==> src/rtl/mmio_uart_tx_pkg.sv <==
// Shared definitions for the memory-mapped UART transmitter:
// register offsets, STATUS bit positions and serializer state encoding.
package mmio_uart_tx_pkg;

  localparam logic [1:0] REG_TXDATA = 2'd0;
  localparam logic [1:0] REG_STATUS = 2'd1;
  localparam logic [1:0] REG_COUNT  = 2'd2;

  localparam int STAT_EMPTY = 0;
  localparam int STAT_FULL  = 1;
  localparam int STAT_BUSY  = 2;
  localparam int STAT_OVF   = 3;

  typedef enum logic [1:0] {
    S_IDLE  = 2'd0,
    S_START = 2'd1,
    S_DATA  = 2'd2,
    S_STOP  = 2'd3
  } tx_state_e;

endpackage

==> src/rtl/mmio_uart_tx_if.sv <==
// Data-memory bus as seen from the MEM stage: address, write data,
// write strobe, and the combinational read data / hit returned by a peripheral.
interface mmio_uart_tx_if;
  logic [7:0] addr;
  logic [7:0] wdata;
  logic       we;
  logic [7:0] rdata;
  logic       hit;

  modport master (output addr, wdata, we, input rdata, hit);
  modport slave  (input addr, wdata, we, output rdata, hit);
endinterface

==> src/rtl/mmio_uart_tx_sync_fifo.sv <==
// Single-clock FIFO with show-ahead output; pushes while full and pops
// while empty are ignored. Synchronous active-low reset.
module sync_fifo #(
  parameter int WIDTH = 8,
  parameter int DEPTH = 4
) (
  input  logic                     clk_i,
  input  logic                     rst_ni,
  input  logic                     push_i,
  input  logic                     pop_i,
  input  logic [WIDTH-1:0]         din_i,
  output logic [WIDTH-1:0]         dout_o,
  output logic                     empty_o,
  output logic                     full_o,
  output logic [$clog2(DEPTH):0]   count_o
);

  localparam int AW = $clog2(DEPTH);

  logic [WIDTH-1:0] mem_q [DEPTH];
  logic [AW-1:0]    wptr_q, rptr_q;
  logic [AW:0]      count_q;
  logic             push_ok, pop_ok;

  assign empty_o = (count_q == '0);
  assign full_o  = (count_q == (AW+1)'(DEPTH));
  assign count_o = count_q;
  assign dout_o  = mem_q[rptr_q];
  assign push_ok = push_i && !full_o;
  assign pop_ok  = pop_i && !empty_o;

  always_ff @(posedge clk_i) begin
    if (push_ok) mem_q[wptr_q] <= din_i;
  end

  always_ff @(posedge clk_i) begin
    if (!rst_ni) begin
      wptr_q  <= '0;
      rptr_q  <= '0;
      count_q <= '0;
    end else begin
      if (push_ok) wptr_q <= wptr_q + AW'(1);
      if (pop_ok)  rptr_q <= rptr_q + AW'(1);
      case ({push_ok, pop_ok})
        2'b10:   count_q <= count_q + (AW+1)'(1);
        2'b01:   count_q <= count_q - (AW+1)'(1);
        default: count_q <= count_q;
      endcase
    end
  end

endmodule

==> src/rtl/mmio_uart_tx.sv <==
// Memory-mapped 8N1 UART transmitter: address decode, register read mux,
// sticky overflow flag, TX FIFO and the bit serializer.
module mmio_uart_tx
  import mmio_uart_tx_pkg::*;
#(
  parameter logic [7:0] BASE_ADDR    = 8'hF0,
  parameter int         CLKS_PER_BIT = 868,
  parameter int         FIFO_DEPTH   = 4
) (
  input  logic            clk_i,
  input  logic            reset_ni,
  mmio_uart_tx_if.slave   bus,
  output logic            tx_o,
  output logic            tx_busy_o
);

  localparam int          CW        = $clog2(FIFO_DEPTH) + 1;
  localparam logic [15:0] BAUD_LAST = 16'(CLKS_PER_BIT - 1);

  logic [7:0]    offset;
  logic [1:0]    reg_sel;
  logic          push, pop, ovf_clr;
  logic          fifo_empty, fifo_full;
  logic [7:0]    fifo_dout;
  logic [CW-1:0] fifo_count;
  logic [7:0]    status;
  logic          ovf_q;

  tx_state_e     state_q, state_d;
  logic [15:0]   baud_q, baud_d;
  logic [2:0]    bit_q, bit_d;
  logic [7:0]    shift_q, shift_d;
  logic          tx_q, tx_d;
  logic          busy_q;

  // Offset arithmetic keeps the window check correct for any BASE_ADDR.
  assign offset  = bus.addr - BASE_ADDR;
  assign bus.hit = (offset < 8'd4);
  assign reg_sel = offset[1:0];
  assign push    = bus.hit && bus.we && (reg_sel == REG_TXDATA);
  assign ovf_clr = bus.hit && bus.we && (reg_sel == REG_STATUS);

  always_comb begin
    status             = '0;
    status[STAT_EMPTY] = fifo_empty;
    status[STAT_FULL]  = fifo_full;
    status[STAT_BUSY]  = busy_q;
    status[STAT_OVF]   = ovf_q;
  end

  always_comb begin
    bus.rdata = 8'h00;
    if (bus.hit) begin
      case (reg_sel)
        REG_STATUS: bus.rdata = status;
        REG_COUNT:  bus.rdata = 8'(fifo_count);
        default:    bus.rdata = 8'h00;
      endcase
    end
  end

  sync_fifo #(.WIDTH(8), .DEPTH(FIFO_DEPTH)) u_fifo (
    .clk_i   (clk_i),
    .rst_ni  (reset_ni),
    .push_i  (push),
    .pop_i   (pop),
    .din_i   (bus.wdata),
    .dout_o  (fifo_dout),
    .empty_o (fifo_empty),
    .full_o  (fifo_full),
    .count_o (fifo_count)
  );

  always_ff @(posedge clk_i) begin
    if (!reset_ni)                ovf_q <= 1'b0;
    else if (push && fifo_full)   ovf_q <= 1'b1;
    else if (ovf_clr)             ovf_q <= 1'b0;
  end

  always_ff @(posedge clk_i) begin
    if (!reset_ni) begin
      state_q <= S_IDLE;
      baud_q  <= '0;
      bit_q   <= '0;
      shift_q <= '0;
      tx_q    <= 1'b1;
      busy_q  <= 1'b0;
    end else begin
      state_q <= state_d;
      baud_q  <= baud_d;
      bit_q   <= bit_d;
      shift_q <= shift_d;
      tx_q    <= tx_d;
      busy_q  <= (state_d != S_IDLE);
    end
  end

  always_comb begin
    state_d = state_q;
    baud_d  = baud_q;
    bit_d   = bit_q;
    shift_d = shift_q;
    pop     = 1'b0;
    case (state_q)
      S_IDLE: begin
        if (!fifo_empty) begin
          pop     = 1'b1;
          shift_d = fifo_dout;
          bit_d   = '0;
          baud_d  = BAUD_LAST;
          state_d = S_START;
        end
      end
      S_START: begin
        if (baud_q == '0) begin
          baud_d  = BAUD_LAST;
          state_d = S_DATA;
        end else begin
          baud_d = baud_q - 16'd1;
        end
      end
      S_DATA: begin
        if (baud_q == '0) begin
          baud_d  = BAUD_LAST;
          shift_d = {1'b0, shift_q[7:1]};
          bit_d   = bit_q + 3'd1;
          if (bit_q == 3'd7) state_d = S_STOP;
        end else begin
          baud_d = baud_q - 16'd1;
        end
      end
      S_STOP: begin
        if (baud_q == '0) begin
          // Chain straight into the next start bit when data is waiting.
          if (!fifo_empty) begin
            pop     = 1'b1;
            shift_d = fifo_dout;
            bit_d   = '0;
            baud_d  = BAUD_LAST;
            state_d = S_START;
          end else begin
            state_d = S_IDLE;
          end
        end else begin
          baud_d = baud_q - 16'd1;
        end
      end
      default: state_d = S_IDLE;
    endcase

    case (state_d)
      S_START: tx_d = 1'b0;
      S_DATA:  tx_d = shift_d[0];
      default: tx_d = 1'b1;
    endcase
  end

  assign tx_o      = tx_q;
  assign tx_busy_o = busy_q;

endmodule

==> src/flat_wrapper.sv <==
// flat-port wrapper written by rule: the top's interface ports become plain ports
module mmio_uart_tx_flat import mmio_uart_tx_pkg::*;
#(
  parameter logic [7:0] BASE_ADDR    = 8'hF0,
  parameter int         CLKS_PER_BIT = 868,
  parameter int         FIFO_DEPTH   = 4
)
  (clk_i, reset_ni, tx_o, tx_busy_o, bus_addr, bus_wdata, bus_we, bus_rdata, bus_hit);
  mmio_uart_tx_if bus_i ();
  input  logic clk_i;
  input  logic reset_ni;
  output logic tx_o;
  output logic tx_busy_o;
  input wire logic [$bits(bus_i.addr)-1:0] bus_addr;
  input wire logic [$bits(bus_i.wdata)-1:0] bus_wdata;
  input wire logic [$bits(bus_i.we)-1:0] bus_we;
  output wire logic [$bits(bus_i.rdata)-1:0] bus_rdata;
  output wire logic [$bits(bus_i.hit)-1:0] bus_hit;
  assign bus_i.addr = bus_addr;
  assign bus_i.wdata = bus_wdata;
  assign bus_i.we = bus_we;
  assign bus_rdata = bus_i.rdata;
  assign bus_hit = bus_i.hit;
  mmio_uart_tx #(.BASE_ADDR(BASE_ADDR), .CLKS_PER_BIT(CLKS_PER_BIT), .FIFO_DEPTH(FIFO_DEPTH)) u_core (.clk_i(clk_i), .reset_ni(reset_ni), .bus(bus_i), .tx_o(tx_o), .tx_busy_o(tx_busy_o));
endmodule
==> config.mk <==
export PLATFORM = ihp-sg13g2
export DESIGN_NAME = mmio_uart_tx_flat
export DESIGN_NICKNAME = d
export VERILOG_FILES = /design/src/rtl/mmio_uart_tx_pkg.sv /design/src/rtl/mmio_uart_tx_if.sv /design/src/rtl/mmio_uart_tx_sync_fifo.sv /design/src/rtl/mmio_uart_tx.sv /design/src/flat_wrapper.sv
export SDC_FILE = /design/constraint.sdc
export NUM_CORES = 1
export LEC_CHECK = 0
export ABC_AREA = 1
export CAP_MARGIN = 10
export CELL_PAD_IN_SITES_DETAIL_PLACEMENT = 0
export CELL_PAD_IN_SITES_GLOBAL_PLACEMENT = 1
export CORE_ASPECT_RATIO = 0.8
export CORE_UTILIZATION = 53
export DETAILED_ROUTE_END_ITERATION = 8
export DONT_BUFFER_PORTS = 1
export PLACE_DENSITY_LB_ADDON = 0.12
export SYNTH_ARGS = -nofsm -noshare
export SYNTH_HDL_FRONTEND = slang
export SYNTH_HIERARCHICAL = 1
export SYNTH_SLANG_ARGS = --single-unit
==> constraint.sdc <==
create_clock -name clk_i -period 4.65 [get_ports clk_i]
set_input_delay 0.93 -clock clk_i [delete_from_list [all_inputs] [get_ports clk_i]]
set_output_delay 0.93 -clock clk_i [all_outputs]
set_load 0.01 [all_outputs]
==> results_dict.tcl, run 1 <==
set metrics [dict create \
    fmaxAchievable_mhz 382 \
    fp.coreArea_sq_um 12600 \
    cts_hold_buf 0 \
    rsz0062_at_grt "no" \
    area_growth_pct 12.2 \
    slowest_delay_ns 0.38 \
    r2r.worst_path.cells 13 \
    via_per_inst 5.44 \
    cts.clk_slew.worst_paths_ns 0.03 \
    crit_fanout 8 \
    endpoint_kind "flip-flop" \
    ys_top_cells_by_count "124 x nand2_1, 73 x dfrbpq_1, 62 x a21oi_1" \
    clock_skew_ns 0.00701 \
    hold_violations 0 \
    ys_ff_latch 73 \
    layout.nets 598 \
    status "complete, but fails checks" \
    drive_above_1_share 0.0548 \
    min_path_type "reg2reg" \
    initialDrtViolationCount 138 \
    syn-cell-area_sq_um 7050 \
    synthCells 485 \
    die_y_um 138 \
    ys.flop_type "dfrbpq_1" \
    grt_pass1_vias 3212 \
    ios 30 \
    gr-usage-all-layers 0.0704 \
    synth_area_leaders "dfrbpq_1 51%, nand2_1 13%, a21oi_1 8.0%" \
    fillers 682 \
    start_util 0.558 \
    cp.arrival_ns 2.84 \
    path_depth 13 \
    path_cells "nor2_2 > nand4_1 > nor3_2 > nand4_1 > nor3_2 > nand4_1 > nand2_1 > nand2_1 > inv_1 > nand2_2 > xnor2_1 > xnor2_1 > nor2_1" \
    clk_latency_ns 0.34 \
    slowest_stage "nand4_1" \
    peakVddDrop_uv 5660 \
    die_area_sq_um 22700 \
    grt_max_degree 17 \
    cts_root_buffer "buf_4" \
    worstMarginPinSlew_ns 0.381 \
    cts_tree "built" \
    period_needed_ns 2.62 \
    clockBufferDepth 2 \
    setup_viol 0 \
    numCtsBuffers 17 \
    fp.dieW_um 164 \
    antenna_found_initial 0 \
    fin_crit_sh 0.564 \
    hold_depth 2 \
    slew_headroom 0.848 \
    crit_type "reg2reg" \
    critPathBufInv 1 \
    violations "max-fanout violations" \
    wl_per_cell_um 18.9 \
    htree_levels 4 \
    routed_wl_um 11100 \
    clock-sinks 73 \
    fin_tns_setup_ns 0 \
    worst_path_most_repeated_cell "nand4_1" \
    vias 3179 \
    yosysMostFrequentCell "nand2_1" \
    critical-path-top-delay-family "simple AND/OR/NAND/NOR gates" \
    power.leakage_nw 322 \
    yosysTopAreaCell "dfrbpq_1" \
    postCtsSetupBuffers 0 \
    globalplace.congestion 0.466 \
    syn_area_per_cell_sq_um 14.5 \
    grt_pass1_wl_um 18400 \
    ys_seq_area_frac 0.507 \
    powerDensity_nw_per_um2 235 \
    drv_cap 0 \
    firstDrtPassIters 4 \
    slew_viol_final 0 \
    portBuffers 0 \
    crit_required_ns 4.87 \
    multi_input_area_sq_um 2890 \
    n_antenna_cell 0 \
    cts_resized 0 \
    regArea_sq_um 3580 \
    fp-row-count 26 \
    grt.overflow.total 0 \
    hpwl_um 8420 \
    drv_fanout 1 \
    drc 0 \
    final_antenna_net_count 0 \
    synth_top_area_share 0.507 \
    post_synth_num_cell_types 29 \
    hold_ws_ns 0.292 \
    ys_warn_count 5 \
    cp-start-kind "flip-flop" \
    taps 0 \
]
## worst paths after layout
kind                                                          start                               endpoint  slack [ns]
worst min-delay path            u_core/u_fifo/mem_q[1][5]$_DFFE_PP_    u_core/u_fifo/mem_q[1][5]$_DFFE_PP_        0.29
worst min register to register  u_core/u_fifo/mem_q[1][5]$_DFFE_PP_    u_core/u_fifo/mem_q[1][5]$_DFFE_PP_        0.29
worst max register to register          u_core/baud_q[0]$_SDFF_PN0_  u_core/u_fifo/count_o[0]$_SDFFE_PN0P_        2.03
worst max-delay path                    u_core/baud_q[0]$_SDFF_PN0_  u_core/u_fifo/count_o[0]$_SDFFE_PN0P_        2.03
## area by class of cell
class	instances	share of cell area
flip-flops and latches	73	0.452
multi-input cells	334	0.365
tie cells	77	0.0706
clock buffers	17	0.0495
inverters	54	0.0376
repair buffers	22	0.0202
clock inverters	7	0.00481
## logic make-up after synthesis
family | share of synthesized area
compound gates | 0.166
xor+xnor | 0.0144
buf+inv | 0.0798
flops | 0.507
mux | 0.00257
other cells | 0.00309
simple gates | 0.227
## power by group
| group | switching (W) | internal [W] |
|---|---|---|
| sequential | 0.0000341 | 0.000945 |
| clock | 0.000173 | 0.000264 |
| combinational | 0.000302 | 0.000142 |
| total | 0.000509 | 0.00135 |
## state kept, by name (all words and copies together), names as in the netlist, 2 cells and up, named ones only
name                   flops
u_core/shift_q             8
u_core/bit_q               3
u_core/baud_q             16
u_core/u_fifo/wptr_q       2
u_core/u_fifo/mem_q       32
u_core/u_fifo/rptr_q       2
u_core/state_q             2
u_core/u_fifo/count_o      3
## cells in the final DEF (no fill, tap or decap)
| cell type | count |
|---|---|
| nor2b_1 | 10 |
| dfrbpq_1 | 73 |
| a21oi_2 | 1 |
| nand2_2 | 4 |
| buf_1 | 22 |
| nor3_1 | 5 |
| a22oi_1 | 11 |
| nor2_1 | 27 |
| inv_2 | 2 |
| nand3_1 | 14 |
| xnor2_1 | 6 |
| buf_8 | 16 |
| inv_1 | 59 |
| and3_1 | 1 |
| a21oi_1 | 62 |
| nand2_1 | 124 |
| o21ai_1 | 47 |
| buf_4 | 1 |
| nand4_1 | 4 |
| nor3_2 | 3 |
| nor2_2 | 5 |
| tiehi | 73 |
| a21o_1 | 4 |
| nand2b_1 | 3 |
| tielo | 4 |
| mux2_1 | 1 |
| and2_1 | 1 |
| xor2_1 | 1 |
## routing by layer
layer,routed length (um),vias up,share of wire,track usage
Metal1,-,1744,-,-
Metal2,5260,1401,0.48,0.151
Metal3,5680,32,0.51,0.132
Metal4,111,2,0.010,0
Metal5,2,-,0.00018,0
## worst register-to-register path, stage by stage (launching register included)
cell and delay [ns]:
dfrbpq_1 0.20, nor2_2 0.11, nand4_1 0.25, nor3_2 0.15, nand4_1 0.29, nor3_2 0.21
nand4_1 0.38, nand2_1 0.18, nand2_1 0.10, inv_1 0.16, nand2_2 0.16, xnor2_1 0.15
xnor2_1 0.11, nor2_1 0.05
## metrics by stage
stage / power, W / instance area [sq um] / setup slack [ns] / instances / utilization
2_1_floorplan: 0.00135 / 7590 / 2.34 / 559 / -
3_3_place_gp: 0.00142 / 7480 / 2.13 / 560 / 0.592
3_5_place_dp: 0.00143 / 7480 / 2.07 / 560 / 0.592
4_1_cts: 0.00187 / 7910 / 2.06 / 584 / 0.626
5_1_grt: 0.00197 / 7910 / 1.68 / 584 / 0.626
6_report: 0.00186 / 7910 / 2.03 / 584 / 0.626
Power figures use the tool's default switching activity.
==> inputs of run 2 (changes only) <==
Settings changed: ABC_AREA 1 to 0, CORE_UTILIZATION 53 to 46.
Clock period 4.65 ns to 2.4 ns, I/O delays scaled along.
==> results_dict.tcl, run 2 <==
set metrics [dict create \
    die_y_um 148 \
    fin_tns_setup_ns 0 \
    peakVddDrop_uv 3930 \
    crit_required_ns 2.57 \
    ys.flop_type "dfrbpq_1" \
    grt_pass1_vias 3182 \
    fin_crit_sh 0.810 \
    fmaxAchievable_mhz 515 \
    fin_cells 502 \
    grt_max_degree 21 \
    grt_pass1_wl_um 20100 \
    setup_viol 0 \
    firstDrtPassIters 4 \
    fp-row-count 29 \
    routed_wl_um 12600 \
    worstMarginPinSlew_ns 0.532 \
    layout_common_cells "73 x dfrbpq_1, 73 x tiehi, 39 x mux2_1" \
    drive_above_1_share 0.0478 \
    largest_reg_flops 32 \
    via_per_inst 6.16 \
    portBuffers 0 \
    yosysTopAreaCell "dfrbpq_1" \
    vias 3090 \
    critical-path-top-delay-family "simple AND/OR/NAND/NOR gates" \
    swShare 0.146 \
    cp.arrival_ns 2.12 \
    yosysMostFrequentCell "dfrbpq_1" \
    area_growth_pct 16.4 \
    violations "max-fanout violations" \
    worst_path_most_repeated_cell "nor2b_1" \
    crit_type "in2reg" \
    crit_fanout 8 \
    path_cells "nor2b_1 > nand4_1 > nor3_1 > nor2b_1 > o21ai_1 > nor3_2 > mux2_1" \
    drv_fanout 1 \
    reg_top3 "u_core/u_fifo/mem_q: 32 flops, u_core/baud_q: 16 flops, u_core/shift_q: 8 flops" \
    fp.dieW_um 176 \
    wl_per_cell_um 25.1 \
    wl_metal4_um 183 \
    syn-cell-area_sq_um 7330 \
    ys_top_cells_by_count "73 x dfrbpq_1, 39 x mux2_1, 32 x o21ai_1" \
    powerDensity_nw_per_um2 367 \
    initialDrtViolationCount 189 \
    antenna_found_initial 0 \
    cts_hold_buf 0 \
    post_synth_num_cell_types 37 \
    n_antenna_cell 0 \
    power_frac_clock 0.459 \
    endpoint_kind "flip-flop" \
    htree_levels 4 \
    clock-sinks 73 \
    internal_power_w 0.00267 \
    cts_resized 0 \
    clockBufferDepth 2 \
    power_frac_seq 0.529 \
    ys_ff_latch 73 \
    gr-usage-all-layers 0.0690 \
    fp.coreArea_sq_um 15400 \
    post-route-util 0.553 \
    postCtsSetupBuffers 0 \
    cts_tree "built" \
    ios 30 \
    rsz0062_at_grt "no" \
    metal2_length_um 5970 \
    top_layer_used "Metal4" \
    hpwl_um 9200 \
    drv_cap 0 \
    globalplace.congestion 0.567 \
    cts_root_buffer "buf_8" \
    drc 0 \
    synth_top_area_share 0.488 \
    slowest_delay_ns 0.39 \
    power.leakage_nw 476 \
    wl_metal3_um 6430 \
    layout.nets 516 \
    start_util 0.475 \
    slowest_stage "nor3_2" \
    cp-start-kind "input port" \
    top_register "u_core/u_fifo/mem_q" \
    critPathBufInv 0 \
    numCtsBuffers 17 \
    die_area_sq_um 26100 \
    p_comb_frac 0.011 \
    cts.clk_slew.worst_paths_ns 0.03 \
    grt.overflow.total 0 \
    clk_latency_ns 0.29 \
    final_antenna_net_count 0 \
    place_inst 478 \
    slew_viol_final 0 \
    period_needed_ns 1.94 \
    ys_warn_count 5 \
    ys_seq_area_frac 0.488 \
    clock_skew_ns 0.00716 \
    synth_area_leaders "dfrbpq_1 49%, mux2_1 9.7%, mux4_1 4.2%" \
    hold_violations 0 \
    taps 0 \
    min_path_type "in2reg" \
    syn_area_per_cell_sq_um 18.1 \
    switching_power_w 0.000457 \
    fillers 829 \
    synthCells 406 \
    status "complete, but fails checks" \
    slew_headroom 0.788 \
]
## run 2: area by class of cell
type	count	area, sq um	share of cell area
Multi-Input combinational cell	279	3290	0.386
Clock inverter	7	38.1	0.00447
Timing Repair Buffer	27	196	0.0230
Sequential cell	73	3580	0.419
Inverter	22	120	0.0140
Clock buffer	17	749	0.0878
Tie cell	77	559	0.0655
## run 2: power groups by stage
stage / Clock [W] / Combinational, W / Sequential (W)
floorplan: 0 / 0.0000325 / 0.00167
global placement: 0 / 0.0000338 / 0.00167
detailed placement: 0 / 0.0000341 / 0.00167
CTS: 0.00147 / 0.0000342 / 0.00165
global route: 0.00151 / 0.0000419 / 0.00165
finish: 0.00144 / 0.0000358 / 0.00166
## run 2: cells by family (layout without fill, tap and decap cells)
group,after synthesis,count (layout),synth area share
AOI/OAI and AO/OA,83,83,0.115
xor gates and xnor gates,6,6,0.0119
buffers and inverters,51,73,0.0599
DFF,73,73,0.488
muxes,47,47,0.138
other,3,77,0.00297
and+or+nand+nor,143,143,0.184
## run 2: per-stage QoR
stage	worst slack (ns)	area [sq um]	hold slack [ns]	power, W
2_1_floorplan	0.505	7870	0.251	0.00170
3_3_place_gp	0.294	7740	0.268	0.00170
3_5_place_dp	0.192	7740	0.270	0.00170
4_1_cts	0.469	8530	0.276	0.00315
5_1_grt	0.308	8530	0.265	0.00321
6_report	0.457	8530	0.278	0.00313
## run 2: final timing paths
check	cells past startpoint	start	slack [ns]	endpoint
worst max-delay path	7	bus_addr[7]	0.46	u_core/u_fifo/mem_q[0][5]$_DFFE_PP_
worst min-delay path	2	reset_ni	0.28	u_core/u_fifo/count_o[1]$_SDFFE_PN0P_
worst max register to register	7	u_core/baud_q[13]$_SDFF_PN0_	0.49	u_core/u_fifo/count_o[2]$_SDFFE_PN0P_
worst min register to register	2	u_core/baud_q[15]$_SDFF_PN0_	0.28	u_core/baud_q[15]$_SDFF_PN0_
## run 2: worst reg2reg max path, stage delays in order (launching register included)
cell	delay [ns]
dfrbpq_1	0.20
nor3_1	0.33
and2_1	0.28
nand4_1	0.18
a21oi_1	0.35
nor2b_1	0.17
and4_1	0.14
nor4_1	0.13
## run 2: routing by layer
layer / vias up / GRT usage
Metal2: 1420 / 0.155
Metal4: 0 / 0
Metal5: - / 0
Metal3: 46 / 0.124
Metal1: 1624 / -
==> inputs of run 3 (changes only) <==
Clock period 2.4 ns to 1.7 ns, I/O delays scaled along.
==> results_dict.tcl, run 3 (synthesis gave the netlist of run 2 again) <==
set metrics [dict create \
    die_y_um 148 \
    hold_violations 0 \
    cts_hold_buf 0 \
    start_util 0.475 \
    area_growth_pct 18.2 \
    ios 30 \
    largest_reg_flops 32 \
    clk_latency_ns 0.29 \
    clock-sinks 73 \
    drc 0 \
    place_inst 489 \
    slew_headroom 0.867 \
    globalplace.congestion 0.566 \
    clock_skew_ns 0.00503 \
    status "complete, but fails checks" \
    postCtsSetupBuffers 0 \
    path_cells "or4_1 > nor4_2 > buf_1 > buf_1 > nand4_1 > or4_1 > o21ai_1" \
    initialDrtViolationCount 172 \
    fin_tns_setup_ns 0 \
    r2r_setup_slack_ns 0.12 \
    numCtsBuffers 17 \
    cp.arrival_ns 1.73 \
    slowest_stage "or4_1" \
    vias 3100 \
    cts.clk_slew.worst_paths_ns 0.03 \
    period_needed_ns 1.58 \
    worstMarginPinSlew_ns 0.333 \
    violations "max-fanout violations" \
    cts_resized 0 \
    reg_top3 "u_core/u_fifo/mem_q: 32 flops, u_core/baud_q: 16 flops, u_core/shift_q: 8 flops" \
    crit_required_ns 1.85 \
    grt.overflow.total 0 \
    wl_per_cell_um 24.7 \
    fin_ws_ns 0.119 \
    fin_crit_sh 0.930 \
    fp.dieW_um 176 \
    fp-row-count 29 \
    crit_fanout 6 \
    cts_tree "built" \
    fin_cells 513 \
    layout_common_cells "73 x dfrbpq_1, 73 x tiehi, 39 x mux2_1" \
    portBuffers 0 \
    endpoint_kind "flip-flop" \
    dp_slack_ns 0.0736 \
    routed_wl_um 12700 \
    power.leakage_nw 471 \
    antenna_found_initial 0 \
    crit_type "reg2reg" \
    via_per_inst 6.04 \
    cts_root_buffer "buf_8" \
    fmaxAchievable_mhz 632 \
    drv_fanout 1 \
    n_antenna_cell 0 \
    hold_ws_ns 0.142 \
    cp-start-kind "flip-flop" \
    slowest_delay_ns 0.25 \
    drive_above_1_share 0.0624 \
    setup_viol 0 \
    hpwl_um 9350 \
    layout.nets 527 \
    fp.coreArea_sq_um 15400 \
    critical-path-top-delay-family "simple AND/OR/NAND/NOR gates" \
    grt_pass1_wl_um 20200 \
    final_antenna_net_count 0 \
    firstDrtPassIters 4 \
    gr-usage-all-layers 0.0687 \
    htree_levels 4 \
    slew_viol_final 0 \
    powerDensity_nw_per_um2 508 \
    min_path_type "in2reg" \
    taps 0 \
    clockBufferDepth 2 \
    rsz0062_at_grt "no" \
    drv_cap 0 \
    die_area_sq_um 26100 \
    top_register "u_core/u_fifo/mem_q" \
    peakVddDrop_uv 5720 \
    grt_pass1_vias 3233 \
    critPathBufInv 2 \
    grt_max_degree 21 \
]
run 3: cell count changes in the layout (fill, tap and decap cells not counted), sizes merged:
cell and change:
buf +11
run 3: worst register-to-register path: cells and delay by family (launching register included):
| kind | cells | stage delay [ns] |
|---|---|---|
| AOI/OAI and AO/OA | 1 | 0.05 |
| buffers and inverters | 2 | 0.34 |
| DFF | 1 | 0.21 |
| and+or+nand+nor | 4 | 0.85 |
run 3: final cells by class:
cell class / count / area (sq um)
sequential: 73 / 3580
timing repair buffer: 38 / 321
clock inverter: 7 / 38.1
tie: 77 / 559
clock buffer: 17 / 749
multi-input combinational: 279 / 3300
inverter: 22 / 120
fill: 820 / 6750
run 3: routing by layer:
metal	global-route usage	up-vias	wire length, um
Metal5	0	-	0
Metal4	0	0	141
Metal3	0.123	45	6440
Metal1	-	1646	-
Metal2	0.155	1409	6070
run 3: where the power goes:
group | internal [W] | switching, W | total [W]
sequential | 0.00233 | 0.00000287 | 0.00234
combinational | 0.0000163 | 0.0000349 | 0.0000513
clock | 0.00142 | 0.000599 | 0.00202
total | 0.00377 | 0.000637 | 0.00441
run 3: per-stage QoR:
step / power, W / utilization / instance area, sq um
2_1_floorplan: 0.00240 / - / 7870
3_5_place_dp: 0.00241 / 0.511 / 7870
3_3_place_gp: 0.00241 / 0.511 / 7870
4_1_cts: 0.00444 / 0.562 / 8660
5_1_grt: 0.00452 / 0.562 / 8670
6_report: 0.00441 / 0.562 / 8670
run 3: worst paths after layout:
path | cells past startpoint | to | start
worst max-delay path | 7 | u_core/baud_q[14]$_SDFF_PN0_ | u_core/baud_q[5]$_SDFF_PN0_
worst min-delay path | 2 | u_core/baud_q[9]$_SDFF_PN0_ | reset_ni
worst max register to register | 7 | u_core/baud_q[14]$_SDFF_PN0_ | u_core/baud_q[5]$_SDFF_PN0_
worst min register to register | 2 | u_core/baud_q[15]$_SDFF_PN0_ | u_core/baud_q[15]$_SDFF_PN0_
